### src/rtl/sync_ram_ctrl.sv
// sync_ram_ctrl: single-port synchronous RAM behind a valid/ready request
// channel, with a registered one-cycle response and optional clear-on-reset.
module sync_ram_ctrl #(
  parameter int DATA_WIDTH    = 8,
  parameter int ADDR_WIDTH    = 4,
  parameter int DEPTH         = 16,
  parameter bit INIT_ON_RESET = 1'b1
) (
  input  logic                  clk,
  input  logic                  rst_n,
  input  logic                  req_valid,
  output logic                  req_ready,
  input  logic                  req_write,
  input  logic [ADDR_WIDTH-1:0] req_addr,
  input  logic [DATA_WIDTH-1:0] req_wdata,
  output logic                  rsp_valid,
  output logic [DATA_WIDTH-1:0] rsp_rdata,
  output logic                  rsp_err,
  output logic                  init_busy
);

  typedef enum logic {
    INIT = 1'b0,
    IDLE = 1'b1
  } state_t;

  localparam state_t RST_STATE = INIT_ON_RESET ? INIT : IDLE;

  localparam logic [ADDR_WIDTH:0] DEPTH_W =
    (ADDR_WIDTH+1)'(DEPTH);
  localparam logic [ADDR_WIDTH-1:0] LAST =
    ADDR_WIDTH'(DEPTH - 1);

  logic [DATA_WIDTH-1:0] mem [DEPTH];

  state_t                state_q;
  state_t                state_d;
  logic [ADDR_WIDTH-1:0] cnt_q;
  logic                  init_we;
  logic                  accept;
  logic                  in_range;
  logic                  wr_en;
  logic [DATA_WIDTH-1:0] rdata_d;
  logic                  err_d;

  assign accept   = req_valid && req_ready;
  assign in_range = {1'b0, req_addr} < DEPTH_W;
  assign wr_en    = accept && req_write && in_range;

  // State register.
  always_ff @(posedge clk or negedge rst_n) begin
    if (!rst_n) state_q <= RST_STATE;
    else        state_q <= state_d;
  end

  // Next state and handshake outputs, decoded from the state register only.
  always_comb begin
    state_d   = state_q;
    req_ready = 1'b0;
    init_busy = 1'b0;
    init_we   = 1'b0;
    unique case (state_q)
      INIT: begin
        init_busy = 1'b1;
        init_we   = 1'b1;
        // Exit on the last-word compare, not on counter wrap.
        if (cnt_q == LAST) state_d = IDLE;
      end
      IDLE: begin
        req_ready = 1'b1;
      end
      default: state_d = RST_STATE;
    endcase
  end

  // Clear-sequence address counter.
  always_ff @(posedge clk or negedge rst_n) begin
    if (!rst_n)       cnt_q <= '0;
    else if (init_we) cnt_q <= cnt_q + 1'b1;
  end

  // Array write port: clear sequence or accepted in-range write.
  always_ff @(posedge clk) begin
    if (init_we)    mem[cnt_q]    <= '0;
    else if (wr_en) mem[req_addr] <= req_wdata;
  end

  // Response payload: read data only for in-range reads.
  always_comb begin
    rdata_d = '0;
    err_d   = 1'b0;
    if (accept) begin
      if (!in_range)      err_d   = 1'b1;
      else if (!req_write) rdata_d = mem[req_addr];
    end
  end

  // Registered response channel.
  always_ff @(posedge clk or negedge rst_n) begin
    if (!rst_n) begin
      rsp_valid <= 1'b0;
      rsp_rdata <= '0;
      rsp_err   <= 1'b0;
    end else begin
      rsp_valid <= accept;
      rsp_rdata <= rdata_d;
      rsp_err   <= err_d;
    end
  end

endmodule

### config.mk
export PLATFORM = ihp-sg13g2
export DESIGN_NAME = sync_ram_ctrl
export DESIGN_NICKNAME = d
export VERILOG_FILES = /design/src/rtl/sync_ram_ctrl.sv
export SDC_FILE = /design/constraint.sdc
export NUM_CORES = 1
export LEC_CHECK = 0
export BUFFER_PORTS_ARGS = -buffer_cell sg13g2_buf_4
export CELL_PAD_IN_SITES_DETAIL_PLACEMENT = 1
export CELL_PAD_IN_SITES_GLOBAL_PLACEMENT = 2
export CORE_MARGIN = 20
export CORE_UTILIZATION = 47
export DETAILED_ROUTE_END_ITERATION = 12
export GPL_TIMING_DRIVEN = 0
export PLACE_DENSITY_LB_ADDON = 0.1
export SLEW_MARGIN = 20
export SYNTH_ARGS = -nofsm -noshare
export SYNTH_HDL_FRONTEND = slang
export SYNTH_SLANG_ARGS = --single-unit
export TNS_END_PERCENT = 30
### constraint.sdc
create_clock -name clk -period 1.4 [get_ports clk]
set_input_delay 0.07 -clock clk [delete_from_list [all_inputs] [get_ports clk]]
set_output_delay 0.07 -clock clk [all_outputs]
set_load 0.005 [all_outputs]
==> results of run 1 <==
registers in the layout, summed over array words and instances (netlist names):
| name | flops |
|---|---|
| rsp_rdata | 8 |
| cnt_q | 4 |
| mem | 128 |
| state_q | 1 |
| rsp_valid | 1 |
cell families after synthesis:
group | after synthesis | share of synthesized area
XOR/XNOR | 4 | 0.00481
multiplexers | 168 | 0.305
buffers and inverters | 56 | 0.0461
flip-flops | 142 | 0.576
other | 2 | 0.00120
AND/OR/NAND/NOR | 57 | 0.0455
AO/OA/AOI/OAI | 24 | 0.0207
placed cells by master (no fill, tap or decap), types with 3 or more instances in the layout:
master / Yosys / final
sg13g2_dfrbpq_1: 142 / 141
sg13g2_mux2_1: 136 / 136
sg13g2_tiehi: 1 / 128
sg13g2_buf_8: 4 / 41
sg13g2_buf_4: 6 / 33
sg13g2_mux4_1: 32 / 32
sg13g2_buf_1: 17 / 30
sg13g2_buf_2: 26 / 29
sg13g2_inv_1: 3 / 17
sg13g2_buf_16: 0 / 16
sg13g2_nand4_1: 12 / 12
sg13g2_nand2_1: 12 / 11
sg13g2_nor2b_1: 9 / 9
sg13g2_a21oi_1: 9 / 8
sg13g2_o21ai_1: 8 / 8
sg13g2_nand3_1: 7 / 7
sg13g2_and4_1: 5 / 5
sg13g2_and2_2: 0 / 5
sg13g2_a21oi_2: 3 / 4
sg13g2_xnor2_1: 4 / 4
sg13g2_and2_1: 8 / 3
sg13g2_a21o_1: 3 / 3
tightest hold or removal path, cell delays in order:
cell and delay [ns]:
sg13g2_buf_8 0.06, sg13g2_nor3_2 0.10, sg13g2_nand2_1 0.07, sg13g2_o21ai_1 0.05
final cells by class:
type | instances | area (sq um)
clock buffer | 49 | 1500
fill | 1365 | 9550
sequential | 142 | 6960
tie | 129 | 936
timing repair buffer | 54 | 608
buffer | 47 | 557
inverter | 3 | 16.3
multi-input combinational | 253 | 4570
clock inverter | 14 | 76.2
path summary, 6_finish.rpt:
kind,from,endpoint
setup / recovery,state_q$_DFF_PN0_,req_ready
hold / removal,req_write,rsp_rdata[3]$_DFF_PN0_
setup reg to reg,state_q$_DFF_PN0_,mem[13][3]$_DFFE_PP_
hold reg to reg,state_q$_DFF_PN0_,cnt_q[0]$_DFFE_PN0N_
max in group asynchronous,rst_n,cnt_q[3]$_DFFE_PN0N_
min in group asynchronous,rst_n,state_q$_DFF_PN0_
through the flow:
step,instance area (sq um),setup slack (ns)
6_report,15200,0.00766
5_1_grt,15200,-0.0768
3_5_place_dp,13400,-0.364
2_1_floorplan,13000,0.213
4_1_cts,15100,0.000213
3_3_place_gp,13300,-0.138
per-layer routing:
metal,global-route usage,up-vias,wire length (um)
Metal2,0.189,1893,12200
Metal5,0,-,0
Metal3,0.126,36,10100
Metal4,0.00178,0,346
Metal1,-,2140,-
power groups by stage:
stage	registers (mW)	logic, mW	clock network, mW
floorplan	5.74	0.345	0
global placement	5.75	0.436	0
detailed placement	5.76	0.453	0
CTS	5.71	0.465	4.93
global route	5.72	0.507	5.12
finish	5.71	0.471	4.88
cell usage after synthesis:
cell | instances | area share
sg13g2_buf_8 | 4 | 0.0078
sg13g2_nand3b_1 | 1 | 0.0011
sg13g2_o21ai_1 | 8 | 0.0060
sg13g2_tielo | 1 | 0.00060
sg13g2_nor3_1 | 1 | 0.00075
sg13g2_a21oi_1 | 9 | 0.0068
sg13g2_tiehi | 1 | 0.00060
sg13g2_and2_1 | 8 | 0.0060
sg13g2_nand2_1 | 12 | 0.0072
sg13g2_mux2_1 | 136 | 0.20
sg13g2_mux4_1 | 32 | 0.10
sg13g2_buf_2 | 26 | 0.020
sg13g2_nand2b_1 | 1 | 0.00075
sg13g2_nand4_1 | 12 | 0.011
sg13g2_a221oi_1 | 1 | 0.0012
sg13g2_a21oi_2 | 3 | 0.0036
sg13g2_dfrbpq_1 | 142 | 0.58
sg13g2_nand3_1 | 7 | 0.0053
sg13g2_xnor2_1 | 4 | 0.0048
sg13g2_a21o_1 | 3 | 0.0032
sg13g2_nor2b_1 | 9 | 0.0068
sg13g2_and4_1 | 5 | 0.0060
sg13g2_buf_4 | 6 | 0.0072
sg13g2_buf_1 | 17 | 0.010
sg13g2_nor2_2 | 1 | 0.00090
sg13g2_inv_1 | 3 | 0.0014
repair_timing:
item / CTS / global route
hold endpoints to repair: 1 / 0
hold buffers: 1 / 0
setup buffers: 3 / 10
setup endpoints to repair: 136 / 128
pin swaps: 3 / 4
resized for setup: 27 / 8
==> impl_summary.log, run 1 <==
INFO  metric drt-vias-per-instance = 5.89
INFO  metric timing.clock.skew = 0.00579 ns
INFO  metric core_region_area = 24800 sq um
INFO  metric synth_warnings = 1
INFO  metric final_design_utilization = 0.615
INFO  metric synth.avg_cell_area = 26.7 sq um
INFO  metric crit_path_top_delay_cell = sg13g2_dfrbpq_2
INFO  metric detailroute.via_count = 4069
INFO  metric fanout_violations = 1
INFO  metric max_slew_margin = 0.803
INFO  metric path_cells = buf_1 -> buf_1 -> buf_1 -> buf_1 -> buf_1 -> buf_1 -> buf_1 -> buf_1 -> buf_1 -> buf_4
INFO  metric final_antenna_net_count = 0
INFO  metric cts_buffers = 49
INFO  metric ir_worst_vdd = 6190 uV
INFO  metric post_synth_num_cell_types = 26
INFO  metric route.detailed.drc = 0
INFO  metric die_width = 200 um
INFO  metric initial_antenna_violation_count = 0
INFO  metric status = finished, violations left
INFO  metric total_detailed_routing_wirelength = 22.7 mm
INFO  metric r2r_cells = 7
INFO  metric final-instance-count-excl-fill = 691
INFO  metric cp_common_cell = sg13g2_buf_1
INFO  metric first_global_vias = 4506
INFO  metric numPlacedInstances = 620
INFO  metric rrSetupSlack = 0.08 ns
INFO  metric hold-path-cell-count = 4
INFO  metric grt_max_degree = 17
INFO  metric port_buffers = 21
INFO  metric routabilityCongestion = 0.473
INFO  metric dp_hpwl = 15.9 mm
INFO  metric path_class = reg -> out
INFO  metric overflow = 0
INFO  metric floorplan.rows = 41
INFO  metric worst_path_dominant_cell_family = buffers and inverters
INFO  metric critical_path_depth = 10
INFO  metric cell_area_synth = 12100 sq um
INFO  metric ys_seq_elements = 142
INFO  metric critical_path.max_fanout = 5
INFO  metric timing.final.crit_period = 1.39 ns
INFO  metric fin_crit_sh = 0.995
INFO  metric clock.fmax = 718 MHz
INFO  metric power_frac_comb = 0.043
INFO  metric final_nets = 695
INFO  metric worst_skew_pair.late_latency = 0.37 ns
INFO  metric n_antenna_cell = 0
INFO  metric grt_first_pass_wirelength = 33.7 mm
INFO  metric clock-root-buffer = sg13g2_buf_8
INFO  metric total_power = 11.1 mW
INFO  metric chipHeight = 200 um
INFO  metric power.switching = 1.72 mW
INFO  metric internal_power = 9.35 mW
INFO  metric tritoncts_clock_tree = done
INFO  metric setup_tns = 0 ns
INFO  metric wl_per_cell = 32.8 um
INFO  metric worstSetupStartpointType = flip-flop
INFO  metric hold-worst-slack = 0.0192 ns
INFO  metric worst_setup_hold_path_clk_slew = 0.03 ns
INFO  metric pin_count = 28
INFO  metric p_leak = 657 nW
INFO  metric max_cap_violations = 0
INFO  metric type_of_the_worst_min_delay_path = in -> reg
INFO  metric setup_viol_count_final = 0
INFO  metric required = 1.33 ns
INFO  metric pwr-share-seq = 0.516
INFO  metric initialDrtViolationCount = 150
INFO  metric cp_slowest_stage_delay = 0.21 ns
INFO  metric clock_power_share = 0.441
INFO  metric layout-drive-gt1-share = 0.191
INFO  metric violations_in_the_final_reports = fanout limit
INFO  metric worst_path_arrival = 1.32 ns
INFO  metric powerDensity = 727 nW/um^2
INFO  metric initial_util = 0.487
INFO  metric slew_violations = 0
INFO  metric max_slew.worst_pin.slew = 0.495 ns
INFO  metric crit_path_end_kind = primary output
INFO  metric htreeDepth = 5
INFO  metric clock_tree.buffer_depth = 3
INFO  metric path_buf_inv = 10
INFO  metric synthesis.instances = 453
INFO  metric detailedRoute.firstPassIterationCount = 4
INFO  metric area_delta_synth_final = 26.1%
INFO  metric taps = 0
INFO  metric switching_share_of_power = 0.155
INFO  metric die-area = 40100 sq um
INFO  metric gr-usage-all-layers = 0.0773
INFO  metric ys_seq_area_frac = 0.576
INFO  metric timing.final.hold_violations = 0
INFO  metric clock_sink_count = 142
Note: power is estimated with default switching activity, not from simulation.
==> inputs of run 2 (changes only) <==
- CORE_UTILIZATION: 47 -> 40
- CTS_CLUSTER_DIAMETER: default -> 50
- SETUP_SLACK_MARGIN: default -> 0.15
==> run 2 against run 1 <==
Net effect:
- the run still ends with fanout limit unresolved
- power rose by 0.34%
- sequential power hardly changed
- via count up 1.8%
- combinational power up 6.8%
- cell count grew 1.9%
- register-to-register slack worse by 0.03 ns
- critical path depth unchanged
- worst setup slack improved by 0.039 ns
- core utilization is 8.5 points lower
==> impl_summary.log, run 2 (synthesis results as in run 1) <==
INFO  metric taps = 0
INFO  metric grt_first_pass_wirelength = 35.4 mm
INFO  metric initialDrtViolationCount = 178
INFO  metric die_width = 214 um
INFO  metric rsz0062_at_grt = true
INFO  metric area_delta_synth_final = 29.4%
INFO  metric first_global_vias = 4638
INFO  metric floorplan.rows = 45
INFO  metric final_antenna_net_count = 0
INFO  metric hold-worst-slack = 0.0546 ns
INFO  metric drt-vias-per-instance = 5.89
INFO  metric layout-drive-gt1-share = 0.200
INFO  metric largestRegisters = mem x128, rsp_rdata x8, cnt_q x4
INFO  metric timing.clock.skew = 0.00520 ns
INFO  metric ir_worst_vdd = 7600 uV
INFO  metric setup_viol_count_final = 0
INFO  metric grt_max_degree = 17
INFO  metric critical_path.max_fanout = 8
INFO  metric cts_buffers = 49
INFO  metric n_antenna_cell = 0
INFO  metric gr-usage-all-layers = 0.0713
INFO  metric detailedRoute.firstPassIterationCount = 4
INFO  metric max_flop_register = mem
INFO  metric largest_reg_flops = 128
INFO  metric cp_slowest_stage_delay = 0.19 ns
INFO  metric total_detailed_routing_wirelength = 23.7 mm
INFO  metric worst_path_arrival = 1.61 ns
INFO  metric timing.final.hold_violations = 0
INFO  metric final_nets = 708
INFO  metric path_class = reg -> reg
INFO  metric fanout_violations = 1
INFO  metric slew_violations = 0
INFO  metric required = 1.65 ns
INFO  metric cp_common_cell = sg13g2_buf_1
INFO  metric layout.cells.most_common_list = sg13g2_dfrbpq_1 (141), sg13g2_mux2_1 (136), sg13g2_tiehi (128)
INFO  metric initial_util = 0.410
INFO  metric pin_count = 28
INFO  metric detailroute.via_count = 4144
INFO  metric max_cap_violations = 0
INFO  metric die-area = 45700 sq um
INFO  metric violations_in_the_final_reports = fanout limit
INFO  metric p_leak = 936 nW
INFO  metric tritoncts_clock_tree = done
INFO  metric worst_setup_hold_path_clk_slew = 0.03 ns
INFO  metric max_slew_margin = 0.805
INFO  metric initial_antenna_violation_count = 0
INFO  metric dp_hpwl = 16.4 mm
INFO  metric status = finished, violations left
INFO  metric worstSetupStartpointType = flip-flop
INFO  metric total_power = 11.1 mW
INFO  metric chipHeight = 214 um
INFO  metric port_buffers = 21
INFO  metric crit_path_top_delay_cell = sg13g2_dfrbpq_2
INFO  metric crit_path_end_kind = flip-flop
INFO  metric overflow = 0
INFO  metric core_region_area = 29500 sq um
INFO  metric clock_sink_count = 142
INFO  metric clock_tree.buffer_depth = 3
INFO  metric htreeDepth = 5
INFO  metric clock-root-buffer = sg13g2_buf_8
INFO  metric powerDensity = 711 nW/um^2
INFO  metric timing.final.crit_period = 1.35 ns
INFO  metric path_cells = buf_2 -> nand3_1 -> buf_4 -> buf_1 -> a21oi_2 -> buf_1 -> buf_1 -> nand3_1 -> buf_4 -> mux2_1
INFO  metric max_slew.worst_pin.slew = 0.489 ns
INFO  metric mostFrequentLayoutCell = sg13g2_dfrbpq_1
INFO  metric wl_per_cell = 33.6 um
INFO  metric fin_crit_sh = 0.967
INFO  metric routabilityCongestion = 0.472
INFO  metric worst_skew_pair.late_latency = 0.37 ns
INFO  metric route.detailed.drc = 0
INFO  metric type_of_the_worst_min_delay_path = in -> reg
INFO  metric clock.fmax = 739 MHz
==> run 2: cell count changes in the layout (fill, tap and decap cells not counted), moves of 2 or more <==
| cell | delta |
|---|---|
| sg13g2_and2_1 | +5 |
| sg13g2_buf_2 | -10 |
| sg13g2_buf_4 | +8 |
| sg13g2_and2_2 | -5 |
| sg13g2_buf_8 | +13 |
| sg13g2_dlygate4sd3_1 | +2 |
==> run 2: area by class of cell <==
cell class	count	area (sq um)
timing repair buffer	61	773
clock buffer	49	1500
clock inverter	14	76.2
fill	1702	13800
multi-input combinational	253	4570
tie	129	936
sequential	142	6960
inverter	3	16.3
buffer	53	795
==> run 2: path summary, 6_finish.rpt <==
path / start / slack [ns] / depth (start not counted) / end
setup / recovery: state_q$_DFF_PN0_ / 0.05 / 10 / mem[5][3]$_DFFE_PP_
hold / removal: req_wdata[4] / 0.05 / 4 / mem[5][4]$_DFFE_PP_
setup reg to reg: state_q$_DFF_PN0_ / 0.05 / 10 / mem[5][3]$_DFFE_PP_
hold reg to reg: mem[4][7]$_DFFE_PP_ / 0.32 / 1 / mem[4][7]$_DFFE_PP_
max in group asynchronous: rst_n / 0.92 / 3 / rsp_rdata[5]$_DFF_PN0_
min in group asynchronous: rst_n / 0.17 / 2 / state_q$_DFF_PN0_
==> run 2: routing by layer <==
metal | GRT usage | vias to the layer above | routed length (um) | part of all wire
Metal4 | 0 | 0 | 319 | 0.013
Metal3 | 0.112 | 57 | 10200 | 0.43
Metal1 | - | 2164 | - | -
Metal2 | 0.181 | 1923 | 13100 | 0.55
Metal5 | 0 | - | 0 | 0
==> run 2: where the power goes <==
| part | total, mW | internal (mW) | switching, mW |
|---|---|---|---|
| sequential | 5.72 | 5.67 | 0.0441 |
| clock | 4.89 | 3.41 | 1.47 |
| combinational | 0.503 | 0.287 | 0.216 |
==> run 2: critical path, delay by kind of cell, from the launching register on <==
family / cells / cell delay [ns]
muxes: 1 / 0.15
and+or+nand+nor: 2 / 0.17
AOI/OAI and AO/OA: 1 / 0.12
DFF: 1 / 0.19
buffers and inverters: 6 / 0.61
==> run 2: timing repair <==
item                                    CTS  global route
hold endpoints to repair                  3             0
hold buffers                              3             0
setup buffers                            14             4
cloned                                    0             0
endpoints found under the setup margin  136           129
pin swaps                                 7             4
gates resized for setup                  56            16
==> run 2: metrics by stage <==
step	instances	utilization	setup slack (ns)	TNS [ns]	cell area [sq um]
final	704	0.530	0.0466	0	15600
after global routing	704	0.530	-0.0242	-0.332	15600
after CTS	700	0.526	0.0916	0	15500
after detailed placement	620	0.456	-0.376	-27.38	13400
after global placement	601	0.451	-0.0357	-0.335	13300
after floorplan	580	-	0.213	0	13000
